File: src/rtl/ahb3lite_pkg.sv
// rtl/ahb3lite_pkg.sv - shared AHB3-Lite transfer-type encodings
package ahb3lite_pkg;

  typedef enum logic [1:0] {
    HTRANS_IDLE   = 2'b00,
    HTRANS_BUSY   = 2'b01,
    HTRANS_NONSEQ = 2'b10,
    HTRANS_SEQ    = 2'b11
  } htrans_t;

endpackage

File: src/rtl/ahb3lite_arb_select.sv
// rtl/ahb3lite_arb_select.sv - tie-break among equal-priority requesters
// AHB3LITE_ARB_RR_EN: round-robin after last_id; otherwise lowest index wins.
module ahb3lite_arb_select #(
  parameter int MASTERS = 4
) (
  input  logic [MASTERS-1:0]         req,
  input  logic [$clog2(MASTERS)-1:0] last_id,
  output logic [MASTERS-1:0]         win
);

  localparam int IW = $clog2(MASTERS);

`ifdef AHB3LITE_ARB_RR_EN
  // Scan farthest-to-nearest from last_id so the nearest requester overwrites.
  always_comb begin
    logic [IW-1:0] idx;
    win = '0;
    idx = '0;
    for (int k = MASTERS; k >= 1; k--) begin
      idx = IW'((int'(last_id) + k) % MASTERS);
      if (req[idx]) begin
        win      = '0;
        win[idx] = 1'b1;
      end
    end
  end
`else
  logic unused_last_id;
  assign unused_last_id = ^last_id;

  always_comb begin
    win = '0;
    for (int i = MASTERS - 1; i >= 0; i--) begin
      if (req[i]) begin
        win    = '0;
        win[i] = 1'b1;
      end
    end
  end
`endif

endmodule

File: src/rtl/ahb3lite_slave_arbiter.sv
// rtl/ahb3lite_slave_arbiter.sv - AHB3-Lite slave-side priority arbiter with lock/burst hold
// AHB3LITE_ARB_RR_EN: equal-priority ties resolve round-robin instead of lowest index.
module ahb3lite_slave_arbiter
  import ahb3lite_pkg::*;
#(
  parameter int MASTERS       = 4,
  parameter int PRIORITY_BITS = 2
) (
  input  logic                                  HCLK,
  input  logic                                  HRESETn,
  input  logic [MASTERS-1:0]                    req,
  input  logic [MASTERS-1:0][PRIORITY_BITS-1:0] mst_priority,
  input  logic [MASTERS-1:0]                    mst_HMASTLOCK,
  input  logic [1:0]                            own_HTRANS,
  input  logic                                  HREADY,
  output logic [MASTERS-1:0]                    gnt,
  output logic [$clog2(MASTERS)-1:0]            gnt_id,
  output logic                                  gnt_locked
);

  localparam int IW = $clog2(MASTERS);

  typedef enum logic [1:0] {
    ST_IDLE,
    ST_OWNED,
    ST_LOCKED
  } state_t;

  state_t                   state, state_nx;
  logic [IW-1:0]            gnt_id_nx;
  logic [PRIORITY_BITS-1:0] max_pri;
  logic [MASTERS-1:0]       top_req;
  logic [MASTERS-1:0]       win;
  logic [IW-1:0]            win_id;
  logic [IW-1:0]            last_id;
  logic                     own_lock;
  logic                     arb_htrans;
  logic                     do_arb;

  // Only requesters at the highest asserted priority go to the tie-break.
  always_comb begin
    max_pri = '0;
    top_req = '0;
    for (int i = 0; i < MASTERS; i++) begin
      if (req[i] && (mst_priority[i] > max_pri)) max_pri = mst_priority[i];
    end
    for (int i = 0; i < MASTERS; i++) begin
      top_req[i] = req[i] && (mst_priority[i] == max_pri);
    end
  end

  ahb3lite_arb_select #(
    .MASTERS(MASTERS)
  ) u_select (
    .req     (top_req),
    .last_id (last_id),
    .win     (win)
  );

  always_comb begin
    win_id = '0;
    for (int i = 0; i < MASTERS; i++) begin
      if (win[i]) win_id = IW'(i);
    end
  end

`ifdef AHB3LITE_ARB_RR_EN
  logic [IW-1:0] rr_ptr;

  always_ff @(posedge HCLK or negedge HRESETn) begin
    if (!HRESETn) rr_ptr <= '0;
    else if (do_arb && |req) rr_ptr <= win_id;
  end

  assign last_id = rr_ptr;
`else
  assign last_id = '0;
`endif

  assign own_lock   = mst_HMASTLOCK[gnt_id];
  assign arb_htrans = (own_HTRANS == HTRANS_IDLE) || (own_HTRANS == HTRANS_NONSEQ);

  // Wait states freeze everything; a locked owner only lets go on an IDLE beat.
  always_comb begin
    state_nx  = state;
    gnt_id_nx = gnt_id;
    do_arb    = 1'b0;
    if (HREADY) begin
      case (state)
        ST_LOCKED: do_arb = !own_lock && (own_HTRANS == HTRANS_IDLE);
        ST_OWNED: begin
          if (own_lock) state_nx = ST_LOCKED;
          else          do_arb   = arb_htrans;
        end
        default:   do_arb = arb_htrans;
      endcase
      if (do_arb) begin
        if (|req) begin
          state_nx  = ST_OWNED;
          gnt_id_nx = win_id;
        end else begin
          state_nx  = ST_IDLE;
        end
      end
    end
  end

  always_ff @(posedge HCLK or negedge HRESETn) begin
    if (!HRESETn) begin
      state  <= ST_IDLE;
      gnt_id <= '0;
    end else begin
      state  <= state_nx;
      gnt_id <= gnt_id_nx;
    end
  end

  always_comb begin
    gnt         = '0;
    gnt[gnt_id] = 1'b1;
  end

  assign gnt_locked = (state == ST_LOCKED);

endmodule

File: config.mk
export PLATFORM = ihp-sg13g2
export DESIGN_NAME = ahb3lite_slave_arbiter
export DESIGN_NICKNAME = d
export VERILOG_FILES = /design/src/rtl/ahb3lite_pkg.sv /design/src/rtl/ahb3lite_arb_select.sv /design/src/rtl/ahb3lite_slave_arbiter.sv
export SDC_FILE = /design/constraint.sdc
export NUM_CORES = 1
export LEC_CHECK = 0
export ABC_CLOCK_PERIOD_IN_PS = 1700
export BUFFER_PORTS_ARGS = -buffer_cell sg13g2_buf_2
export CORE_AREA = 20 20 83 86
export CTS_CLUSTER_SIZE = 8
export DETAILED_ROUTE_END_ITERATION = 16
export DIE_AREA = 0 0 103 106
export SLEW_MARGIN = 10
export SYNTH_ARGS = -nofsm -noshare
export SYNTH_HDL_FRONTEND = slang
export SYNTH_SLANG_ARGS = --single-unit
File: constraint.sdc
create_clock -name HCLK -period 1.7 [get_ports HCLK]
set_clock_uncertainty 0.2 [all_clocks]
set_input_delay 0.17 -clock HCLK [delete_from_list [all_inputs] [get_ports HCLK]]
set_output_delay 0.17 -clock HCLK [all_outputs]
set_load 0.01 [all_outputs]
== After elaboration in Yosys (flattened, before gate mapping) ==
Cells that the tools add are included.
Word-level totals
  register bits: 4
  input port bits: 21
  output and inout port bits: 7
  word-level logic and storage cells: 55
Operators by class
  $lt $le $gt $ge: 6
  equality and inequality tests: 7
  muxes and demuxes: 22
  reductions and logical operators: 18
Operators by type and width (count)
  $mux W2: 9
  $mux W4: 4
  $logic_and A1 B1 Y1: 10
  $eq A2 B2 Y1: 4
  $gt A2 B2 Y1: 3
  $mux W1: 6
  $reduce_and A3 Y1: 2
  $eq A2 B2 Y1 const B: 2
  $reduce_bool A2 Y1: 2
  $reduce_or A4 Y1: 1
  $lt A2 B3 Y1 const B: 1
  $bmux W1 S2: 1
  $demux W1 S2: 1
  $eq A2 B1 Y1 const B: 1
  $ge A2 B1 Y1 const B: 1
  $gt A2 B1 Y1 const B: 1
  $logic_not A2 Y1: 1
  $pmux W1 S2: 1
  $logic_not A1 Y1: 1
  $logic_or A1 B1 Y1: 1

== Longest topological paths before layout ==
Gate-level depths: netlist of run 1.
  depth in word-level cells: 21
  depth in mapped cells: 7

== By module ==
Synthesis of run 1 repeated with hierarchy kept, for this count alone.
Second synthesis, totals
  cells, all modules: 72
  area total of the unflattened synthesis: 879.8 µm²
By module, submodules not included
  ahb3lite_slave_arbiter: instances 1, cells an instance 66, area each 814.5 µm², sequential area each 196.0 µm²
  ahb3lite_arb_select: instances 1, cells an instance 6, area each 65.3 µm², sequential area each 0.0 µm²

== Worst setup path before layout of run 1 ==
Ideal clock, no wire load.
  path kind: input port to flip-flop
  from: input mst_priority[3] in the netlist's numbering
  to: register gnt_id[0]
  library setup time: 0.138 ns
  arrival: 1.048 ns
  data required time: 1.362 ns
  path slack: 0.314 ns
  stages on the path: 7
  cells stage by stage: and2_1 > a221oi_1 > a21oi_2 > o21ai_1 > a22oi_1 > a21o_1 > a221oi_1
Between the ends
  word-level cells in the longest chain between the ends: 17
  elaborated cells between the ends (all ways): 24
  classes of those cells: 3 x order compare; 4 x eq/ne; 10 x mux; 7 x reduce/logical
RTL lines
  start: declaration: RTL line ahb3lite_slave_arbiter.sv:12  | input logic [MASTERS-1:0][PRIORITY_BITS-1:0] mst_priority,
  $gt A2 B2 Y1: RTL line ahb3lite_slave_arbiter.sv:45  | if (req[i] && (mst_priority[i] > max_pri)) max_pri = mst_priority[i];
  $logic_and A1 B1 Y1: RTL line ahb3lite_slave_arbiter.sv:45
  $mux W2: RTL line ahb3lite_slave_arbiter.sv:45
  $gt A2 B2 Y1: RTL line ahb3lite_slave_arbiter.sv:45
  $logic_and A1 B1 Y1: RTL line ahb3lite_slave_arbiter.sv:45
  $mux W2: RTL line ahb3lite_slave_arbiter.sv:45
  $gt A2 B2 Y1: RTL line ahb3lite_slave_arbiter.sv:45
  $logic_and A1 B1 Y1: RTL line ahb3lite_slave_arbiter.sv:45
  $mux W2: RTL line ahb3lite_slave_arbiter.sv:45
  $eq A2 B2 Y1: RTL line ahb3lite_slave_arbiter.sv:48  | top_req[i] = req[i] && (mst_priority[i] == max_pri);
  $logic_and A1 B1 Y1: RTL line ahb3lite_slave_arbiter.sv:48
  $mux W4 (2 in series): RTL line ahb3lite_arb_select.sv:34  | if (req[i]) begin
  $mux W4 *: RTL line ahb3lite_arb_select.sv:34
  $mux W1: RTL line ahb3lite_slave_arbiter.sv:63  | if (win[i]) win_id = IW'(i);
  $mux W2: RTL line ahb3lite_slave_arbiter.sv:63
  $mux W2 *: RTL line ahb3lite_slave_arbiter.sv:63
  end signal: assignment: RTL line ahb3lite_slave_arbiter.sv:114  | gnt_id <= gnt_id_nx;
  end: declaration: RTL line ahb3lite_slave_arbiter.sv:17  | output logic [$clog2(MASTERS)-1:0] gnt_id,
Every way passes the cells marked *; elsewhere a longest branch is shown, timed or not.
A chain may end at the register's enable or synchronous reset.

== Final worst setup path of run 1 ==
  from: input req[1]
  to: register gnt_id[0]
Between the ends
  word-level cells in the longest chain between the ends: 16
  elaborated cells between the ends (all ways): 25
  classes of those cells: 2 x order compare; 4 x eq/ne; 10 x mux; 9 x reduce/logical
RTL lines
  start: declaration: RTL line ahb3lite_slave_arbiter.sv:11  | input logic [MASTERS-1:0] req,
  $logic_and A1 B1 Y1: RTL line ahb3lite_slave_arbiter.sv:45
  $mux W2: RTL line ahb3lite_slave_arbiter.sv:45
  $gt A2 B2 Y1: RTL line ahb3lite_slave_arbiter.sv:45
  $logic_and A1 B1 Y1: RTL line ahb3lite_slave_arbiter.sv:45
  $mux W2: RTL line ahb3lite_slave_arbiter.sv:45
  $gt A2 B2 Y1: RTL line ahb3lite_slave_arbiter.sv:45
  $logic_and A1 B1 Y1: RTL line ahb3lite_slave_arbiter.sv:45
  $mux W2: RTL line ahb3lite_slave_arbiter.sv:45
  $eq A2 B2 Y1: RTL line ahb3lite_slave_arbiter.sv:48
  $logic_and A1 B1 Y1: RTL line ahb3lite_slave_arbiter.sv:48
  $mux W4 (3 in series): RTL line ahb3lite_arb_select.sv:34
  $mux W1: RTL line ahb3lite_slave_arbiter.sv:63
  $mux W2 (2 in series): RTL line ahb3lite_slave_arbiter.sv:63
Several ways; a longest one is shown, not always the timed one.

==> results of run 1 <==
-- critical path, cell delays in order --
cell and delay [ns]:
buf_2 0.08, and2_1 0.09, a221oi_1 0.27, a21oi_2 0.14
o21ai_1 0.18, a22oi_1 0.10, a21o_1 0.13, a221oi_1 0.12
-- metal layers --
layer   up-vias  global-route usage
Metal1      320                   -
Metal2      279              0.0754
Metal3        6              0.0527
Metal4        0                   0
Metal5        -                   0
-- sequential cells by signal (all words and copies together), names as in the netlist --
signal	cells
state	2
gnt_id	2
-- area by class of cell --
type / count / area, um2
multi-input cells: 62 / 626
flip-flops and latches: 4 / 196
inverters: 4 / 21.8
clock buffers: 3 / 27.2
fillers: 263 / 2660
repair buffers: 27 / 245
-- kinds of logic (layout without fill, tap and decap cells) --
kind of cell | count (synthesis) | in the layout | share of synthesized area
multiplexers | 2 | 2 | 0.0667
AO/OA/AOI/OAI | 24 | 24 | 0.314
AND/OR/NAND/NOR | 36 | 36 | 0.361
buffers and inverters | 4 | 34 | 0.0258
flip-flops | 4 | 4 | 0.232
-- stage by stage --
stage	power, uW	hold slack, ns	cells	instance area, um2
6_report	535	0.0327	100	1120
2_1_floorplan	369	0.0670	70	844
4_1_cts	539	0.0230	100	1120
3_3_place_gp	475	0.131	97	1090
3_5_place_dp	478	0.125	97	1090
5_1_grt	578	0.0179	100	1120
-- Yosys cell counts --
library cell | count | share of area
a21oi_2 | 1 | 0.017
nand2_1 | 6 | 0.052
nand2b_1 | 6 | 0.065
nor3_1 | 2 | 0.022
mux4_1 | 1 | 0.045
mux2_1 | 1 | 0.022
a21oi_1 | 3 | 0.032
and2_1 | 4 | 0.043
dfrbpq_1 | 4 | 0.23
o21ai_1 | 9 | 0.097
inv_1 | 4 | 0.026
a22oi_1 | 4 | 0.051
nor2b_1 | 7 | 0.075
a221oi_1 | 5 | 0.086
nor4_1 | 2 | 0.026
nand3_1 | 1 | 0.011
nor2_1 | 8 | 0.069
a21o_1 | 2 | 0.030
-- how the worst max path moves through the flow --
stage | from | to | slack (ns) | cells after the start
3_5_place_dp | req[1] | gnt_id[0] | 0.11 | 8
4_1_cts | req[1] | gnt_id[0] | 0.25 | 8
5_1_grt | req[1] | gnt_id[0] | 0.11 | 8
2_1_floorplan | mst_priority[3] | gnt_id[0] | 0.31 | 7
3_3_place_gp | req[1] | gnt_id[0] | 0.15 | 8
6_report | req[1] | gnt_id[0] | 0.23 | 8
-- power by group --
group | internal (uW) | total, uW | switching [uW]
Clock | 34.4 | 57.6 | 23.1
Combinational | 136 | 246 | 111
Sequential | 188 | 231 | 42.5
Total | 358 | 535 | 176
==> run metrics, run 1 <==
first-pass GRT wire length=slightly below 4 mm; post-CTS sizing=0; Final Hold Vio Count=0; clk root buf=buf_2; Top Metal Used=Metal4; warning count from the yosys run=1; Cell Area, Synth=844 um2; Vias/cell=about 6; FMAX=679 MHz; Num CTS Buffers=3; Area Growth Syn to Fin=32.3%; GR Util All Layers=0.0312; CTS tree=done; r2r setup slk=between 0.2 and 0.3 ns; Synth Instances=70; # hold bufs at CTS=0; leakage=~0.17 uW; Metal4 routed WL=approximately 16 um; Power Dens Cells=approximately 480 mW/mm2; worst r2r src=gnt_id[0]; sequential share of the synthesized area=0.232; postcts setup bufs=0; chip height=roughly 110 um; core area=between 0.003 and 0.004 mm2; RR Endpoint=gnt_id[0]; Tightest Pin Transition=between 0.2 and 0.3 ns; Required @ worst endpoint=~1.5 ns; Synthesized Nets=around 90; Rel. slew slack=0.886; Ports=28; Final Slew Violations=0; drt total wl=between 2 and 2.5 mm; Row Count=16; syn_area_per_cell=~12 um2; drt drc=0; Vias=roughly 610; die area=~0.011 mm2; Fin Setup TNS=0 ns; clk slew on worst S/H paths=about 0.03 ns; Port Buf Inserts=27; vias in the first global route=656; Initial Util=0.224; share of cells above drive strength 1=0.310; # clock sinks=4; max-fanout violation count=0; Max Fanout on Critical Path=5; Final GP Congestion=between 0.5 and 0.6; worst hold path class=input pin to async pin; Worst R2R Path Depth=6; Metal3 WL=between 1 and 1.5 mm; largest net degree at the start of global routing=8; n_taps=0; DRT Pass-1 Iters=4; Antenna Cells=0; dpl hpwl=about 1.9 mm; kind of critical path=input pin to flip-flop; post-synthesis register bit count=4; WP data arrival=1.27 ns; final worst path period share=0.867; Post-DRT Antenna Nets=0; Max clock buf depth=2; total gr overflow=0; outcome=finished, final reports clean; final worst path period need=1.47 ns; commonest non-fill, non-tap cell in the layout=buf_2; Die W=slightly above 100 um; wire length on Metal2=~1.1 mm; Worst setup EP type=flip-flop; latest clock arrival within the worst-skew pair=~0.14 ns; final net count=roughly 120; Setup Viol. Count Final=0; peak supply drop=~0.00086 V; final core occ=0.296; RSZ-0062 raised after global routing=no; most frequent cells in the layout=30 x buf_2, 9 x o21ai_1, 8 x nor2_1; library cells used by synthesis=18; DRT iter0 DRCs=54; Setup WS post-layout=approximately 0.23 ns; max capacitance violation total=0; startpoint types=input pin; Setup WS pre-CTS=about 0.11 ns; antenna violations before repair=0; H-tree level count=1; DR WL/cell=22.9 um
No activity file was read; power rests on OpenSTA's default activity.
==> run 2, diff against run 1 <==
CELL_PAD_IN_SITES_DETAIL_PLACEMENT = 1   (was unset)
CELL_PAD_IN_SITES_GLOBAL_PLACEMENT = 1   (was unset)
PLACE_DENSITY_LB_ADDON = 0.1   (was unset)
==> run 2 against run 1 <==
Net effect:
- sequential power about the same
- die area unchanged
- clock power about the same
- register-to-register slack worse by 0.04 ns
- largest power group unchanged
==> run metrics, run 2 (same netlist as run 1, synthesis figures left out) <==
Area Growth Syn to Fin=32.3%; drt total wl=roughly 2.5 mm; commonest non-fill, non-tap cell in the layout=buf_2; GRT Metal3 Usage=0.0428; Setup Viol. Count Final=0; share of cells above drive strength 1=0.310; Vias=slightly below 600; DRT Pass-1 Iters=4; Final Slew Violations=0; Max Fanout on Critical Path=5; Initial Util=0.224; GR Util All Layers=0.0326; WP data arrival=between 1 and 1.5 ns; delay-heaviest family, CP=compound AO/OA/AOI/OAI gates; Final Hold Vio Count=0; antenna violations before repair=0; dpl hpwl=~2.2 mm; Antenna Cells=0; dpl cells=97; CTS tree=done; Row Count=16; total gr overflow=0; Rel. slew slack=0.880; Post-DRT Antenna Nets=0; Max clock buf depth=2; clk root buf=buf_2; Num CTS Buffers=3; final worst path period need=1.48 ns; # clock sinks=4; final std cells w/o fill=100; CP peak stage delay=between 0.2 and 0.3 ns; DRT iter0 DRCs=28; Final GP Congestion=around 0.49; largest net degree at the start of global routing=8; CP dominant cell by count=a221oi_1; max capacitance violation total=0; Metal2 Usage GRT=0.0956; Tightest Pin Transition=roughly 0.3 ns; CP max stage cell=a221oi_1; largest registers=gnt_id: 2 flops, state: 2 flops; # hold bufs at CTS=0; die area=about 0.011 mm2; FMAX=677 MHz; H-tree level count=1; most frequent cells in the layout=30 x buf_2, 9 x o21ai_1, 8 x nor2_1; worst hold path class=input pin to async pin; post-CTS sizing=0; outcome=finished, final reports clean; Vias/cell=5.80; peak supply drop=approximately 0.0021 V; kind of critical path=input pin to flip-flop; Power Dens Cells=between 400 and 500 mW/mm2; first-pass GRT wire length=slightly below 4 mm; Die W=a little over 100 um; crit path cell chain=buf_2, and2_1, a221oi_1, a21oi_2, o21ai_1, a22oi_1, a21o_1, a221oi_1; leakage=0.159 uW; chip height=106 um; Required @ worst endpoint=1.50 ns; vias in the first global route=~600; clk slew on worst S/H paths=approximately 0.03 ns; Port Buf Inserts=27; Worst setup EP type=flip-flop; Fin Setup TNS=0 ns; Ports=28; core area=between 0.003 and 0.004 mm2; final worst path period share=0.869; drt drc=0; Worst R2R Path Depth=6; Levels on crit path=8; n_taps=0; latest clock arrival within the worst-skew pair=0.14 ns; RSZ-0062 raised after global routing=no; Bufs and invs on worst path=1; final net count=approximately 120; max-fanout violation count=0; Metal4 Use GR=0; postcts setup bufs=0; DR WL/cell=~25 um; GR peak layer=Metal2; startpoint types=input pin
-- run 2: cell counts in the layout (fill, tap and decap cells not counted) --
Identical to the previous run, type by type.
-- run 2: per-layer routing --
layer | routed length (um) | vias up
Metal1 | - | 320
Metal3 | 901 | 4
Metal2 | 1590 | 256
Metal4 | 13 | 0
Metal5 | 0 | -
-- run 2: worst paths after layout --
path                                   to  startpoint  slack [ns]
max in group asynchronous        state[1]     HRESETn        1.24
worst min register to register   state[1]    state[1]        0.15
worst max register to register  gnt_id[0]   gnt_id[0]        0.25
worst max-delay path            gnt_id[0]      req[1]        0.22
worst min-delay path            gnt_id[1]     HRESETn        0.03
min in group HCLK                state[1]      HREADY        0.04
-- run 2: layout make-up --
type / count / area (um2)
clock buffer: 3 / 27.2
fill: 308 / 2660
inverter: 4 / 21.8
multi-input combinational: 62 / 626
sequential: 4 / 196
timing repair buffer: 27 / 245
-- run 2: worst reg2reg max path, stage delays in order, from the launching register on --
cell	delay, ns
dfrbpq_1	0.26
mux4_1	0.31
nor2_1	0.07
nor2_1	0.05
a21oi_1	0.20
nor2b_1	0.15
a221oi_1	0.07
-- run 2: metrics by stage --
stage | util | setup slack [ns] | instance area [um2] | hold slack [ns] | total power, uW
finish | 0.296 | 0.222 | 1120 | 0.0329 | 536
global route | 0.296 | 0.0670 | 1120 | 0.0305 | 576
CTS | 0.296 | 0.197 | 1120 | 0.0333 | 547
detailed placement | 0.288 | 0.0545 | 1090 | 0.144 | 488
global placement | 0.288 | 0.109 | 1090 | 0.143 | 486
floorplan | - | 0.314 | 844 | 0.0670 | 369
-- run 2: power breakdown --
part / switching, uW / internal (uW)
combinational: 111 / 136
clock: 22.9 / 34.4
sequential: 43.5 / 188
total: 178 / 358
==> run 3, diff against run 2 <==
CTS_BUF_LIST = sg13g2_buf_8   (was unset)
SKIP_CTS_REPAIR_TIMING = 1   (was unset)
==> run 3 against run 2 <==
Net effect:
- routed wire length fell by 0.36%
- global-route usage hardly changed
- via count is 0.52% lower
- design area up 3.9%
==> run metrics, run 3 (same netlist as run 1, synthesis figures left out) <==
Final Slew Violations=0; Final Hold Vio Count=0; CP peak stage delay=between 0.2 and 0.3 ns; Rel. slew slack=0.880; largest net degree at the start of global routing=8; DR WL/cell=roughly 25 um; Port Buf Inserts=27; DRT iter0 DRCs=27; latest clock arrival within the worst-skew pair=about 0.12 ns; share of cells above drive strength 1=0.310; Bufs and invs on worst path=1; # clock sinks=4; max capacitance violation total=0; final net count=about 120; Ports=28; first-pass GRT wire length=between 3 and 4 mm; Post-DP Area=roughly 0.0011 mm2; Final GP Congestion=approximately 0.49; outcome=finished, final reports clean; clk slew on worst S/H paths=0.02 ns; WP data arrival=around 1.3 ns; final worst path period share=0.882; Num CTS Buffers=3; core area=about 0.0038 mm2; Vias=577; Vias/cell=between 5 and 6; Setup WS post-layout=about 0.2 ns; largest registers=gnt_id: 2 flops, state: 2 flops; Area Growth Syn to Fin=37.4%; Tightest Pin Transition=around 0.30 ns; startpoint types=input pin; fillcell total=304; clk root buf=buf_8; delay-heaviest family, CP=compound AO/OA/AOI/OAI gates; antenna violations before repair=0; Fin Setup TNS=0 ns; Max Fanout on Critical Path=5; commonest non-fill, non-tap cell in the layout=buf_2; FMAX=667 MHz; DRT Pass-1 Iters=4; CTS tree=done; CP dominant cell by count=a221oi_1; dpl hpwl=2.15 mm; final worst path period need=1.50 ns; chip height=106 um; crit path cell chain=buf_2, and2_1, a221oi_1, a21oi_2, o21ai_1, a22oi_1, a21o_1, a221oi_1; Setup WS pre-CTS=between 0.05 and 0.06 ns; Initial Util=0.224; H-tree level count=1; leakage=~0.16 uW; GR Util All Layers=0.0322; Max clock buf depth=2; drt total wl=approximately 2.5 mm; total power=640 uW; Die W=slightly above 100 um; Setup Viol. Count Final=0; RSZ-0062 raised after global routing=no; CP max stage cell=a221oi_1; worst hold path class=input pin to async pin; n_taps=0; kind of critical path=input pin to flip-flop; most frequent cells in the layout=27 x buf_2, 9 x o21ai_1, 8 x nor2_1; design area=about 0.0012 mm2; Worst setup EP type=flip-flop; drt drc=0; Required @ worst endpoint=~1.5 ns; die area=between 0.01 and 0.015 mm2; vias in the first global route=around 600; Row Count=16; peak supply drop=approximately 0.0021 V; total gr overflow=0; Antenna Cells=0; max-fanout violation count=0; Power Dens Cells=~550 mW/mm2; final core occ=0.307; Post-DRT Antenna Nets=0
run 3: cell types whose count changed in the layout (fill, tap and decap cells not counted):
cell,previous run,this run
buf_2,30,27
buf_8,0,3
run 3: layer usage:
layer	GRT usage	routed length [um]
Metal2	0.0956	1600
Metal3	0.0415	889
Metal4	0	13
Metal5	0	0
run 3: final timing paths:
check                      slack (ns)       from        end  cells past startpoint
setup / recovery                 0.20     req[1]  gnt_id[0]                      8
setup reg to reg                 0.25  gnt_id[0]  gnt_id[0]                      6
hold / removal                   0.05    HRESETn  gnt_id[1]                      1
max in group asynchronous        1.22    HRESETn   state[1]                      1
hold reg to reg                  0.15   state[1]   state[1]                      2
min in group HCLK                0.06     HREADY   state[1]                      3
run 3: worst reg2reg max path, delay by kind of cell, from the launching register on:
family          cells  stage delay [ns]
flops               1             0.25
compound gates      2             0.27
mux                 1             0.31
simple gates        3             0.27
run 3: through the flow:
stage,cells,hold slack (ns)
2_1_floorplan,70,0.0670
6_report,100,0.0548
3_3_place_gp,97,0.143
3_5_place_dp,97,0.144
4_1_cts,100,0.0555
5_1_grt,100,0.0593
run 3: power by group:
part | switching, uW | internal [uW]
logic | 111 | 136
registers | 43.7 | 189
clock network | 31.8 | 129
run 3: layout make-up:
class,instances,area (um2),area share
Sequential cell,4,196,0.169
Multi-Input combinational cell,62,626,0.540
Clock buffer,3,70.8,0.0610
Timing Repair Buffer,27,245,0.211
Inverter,4,21.8,0.0188
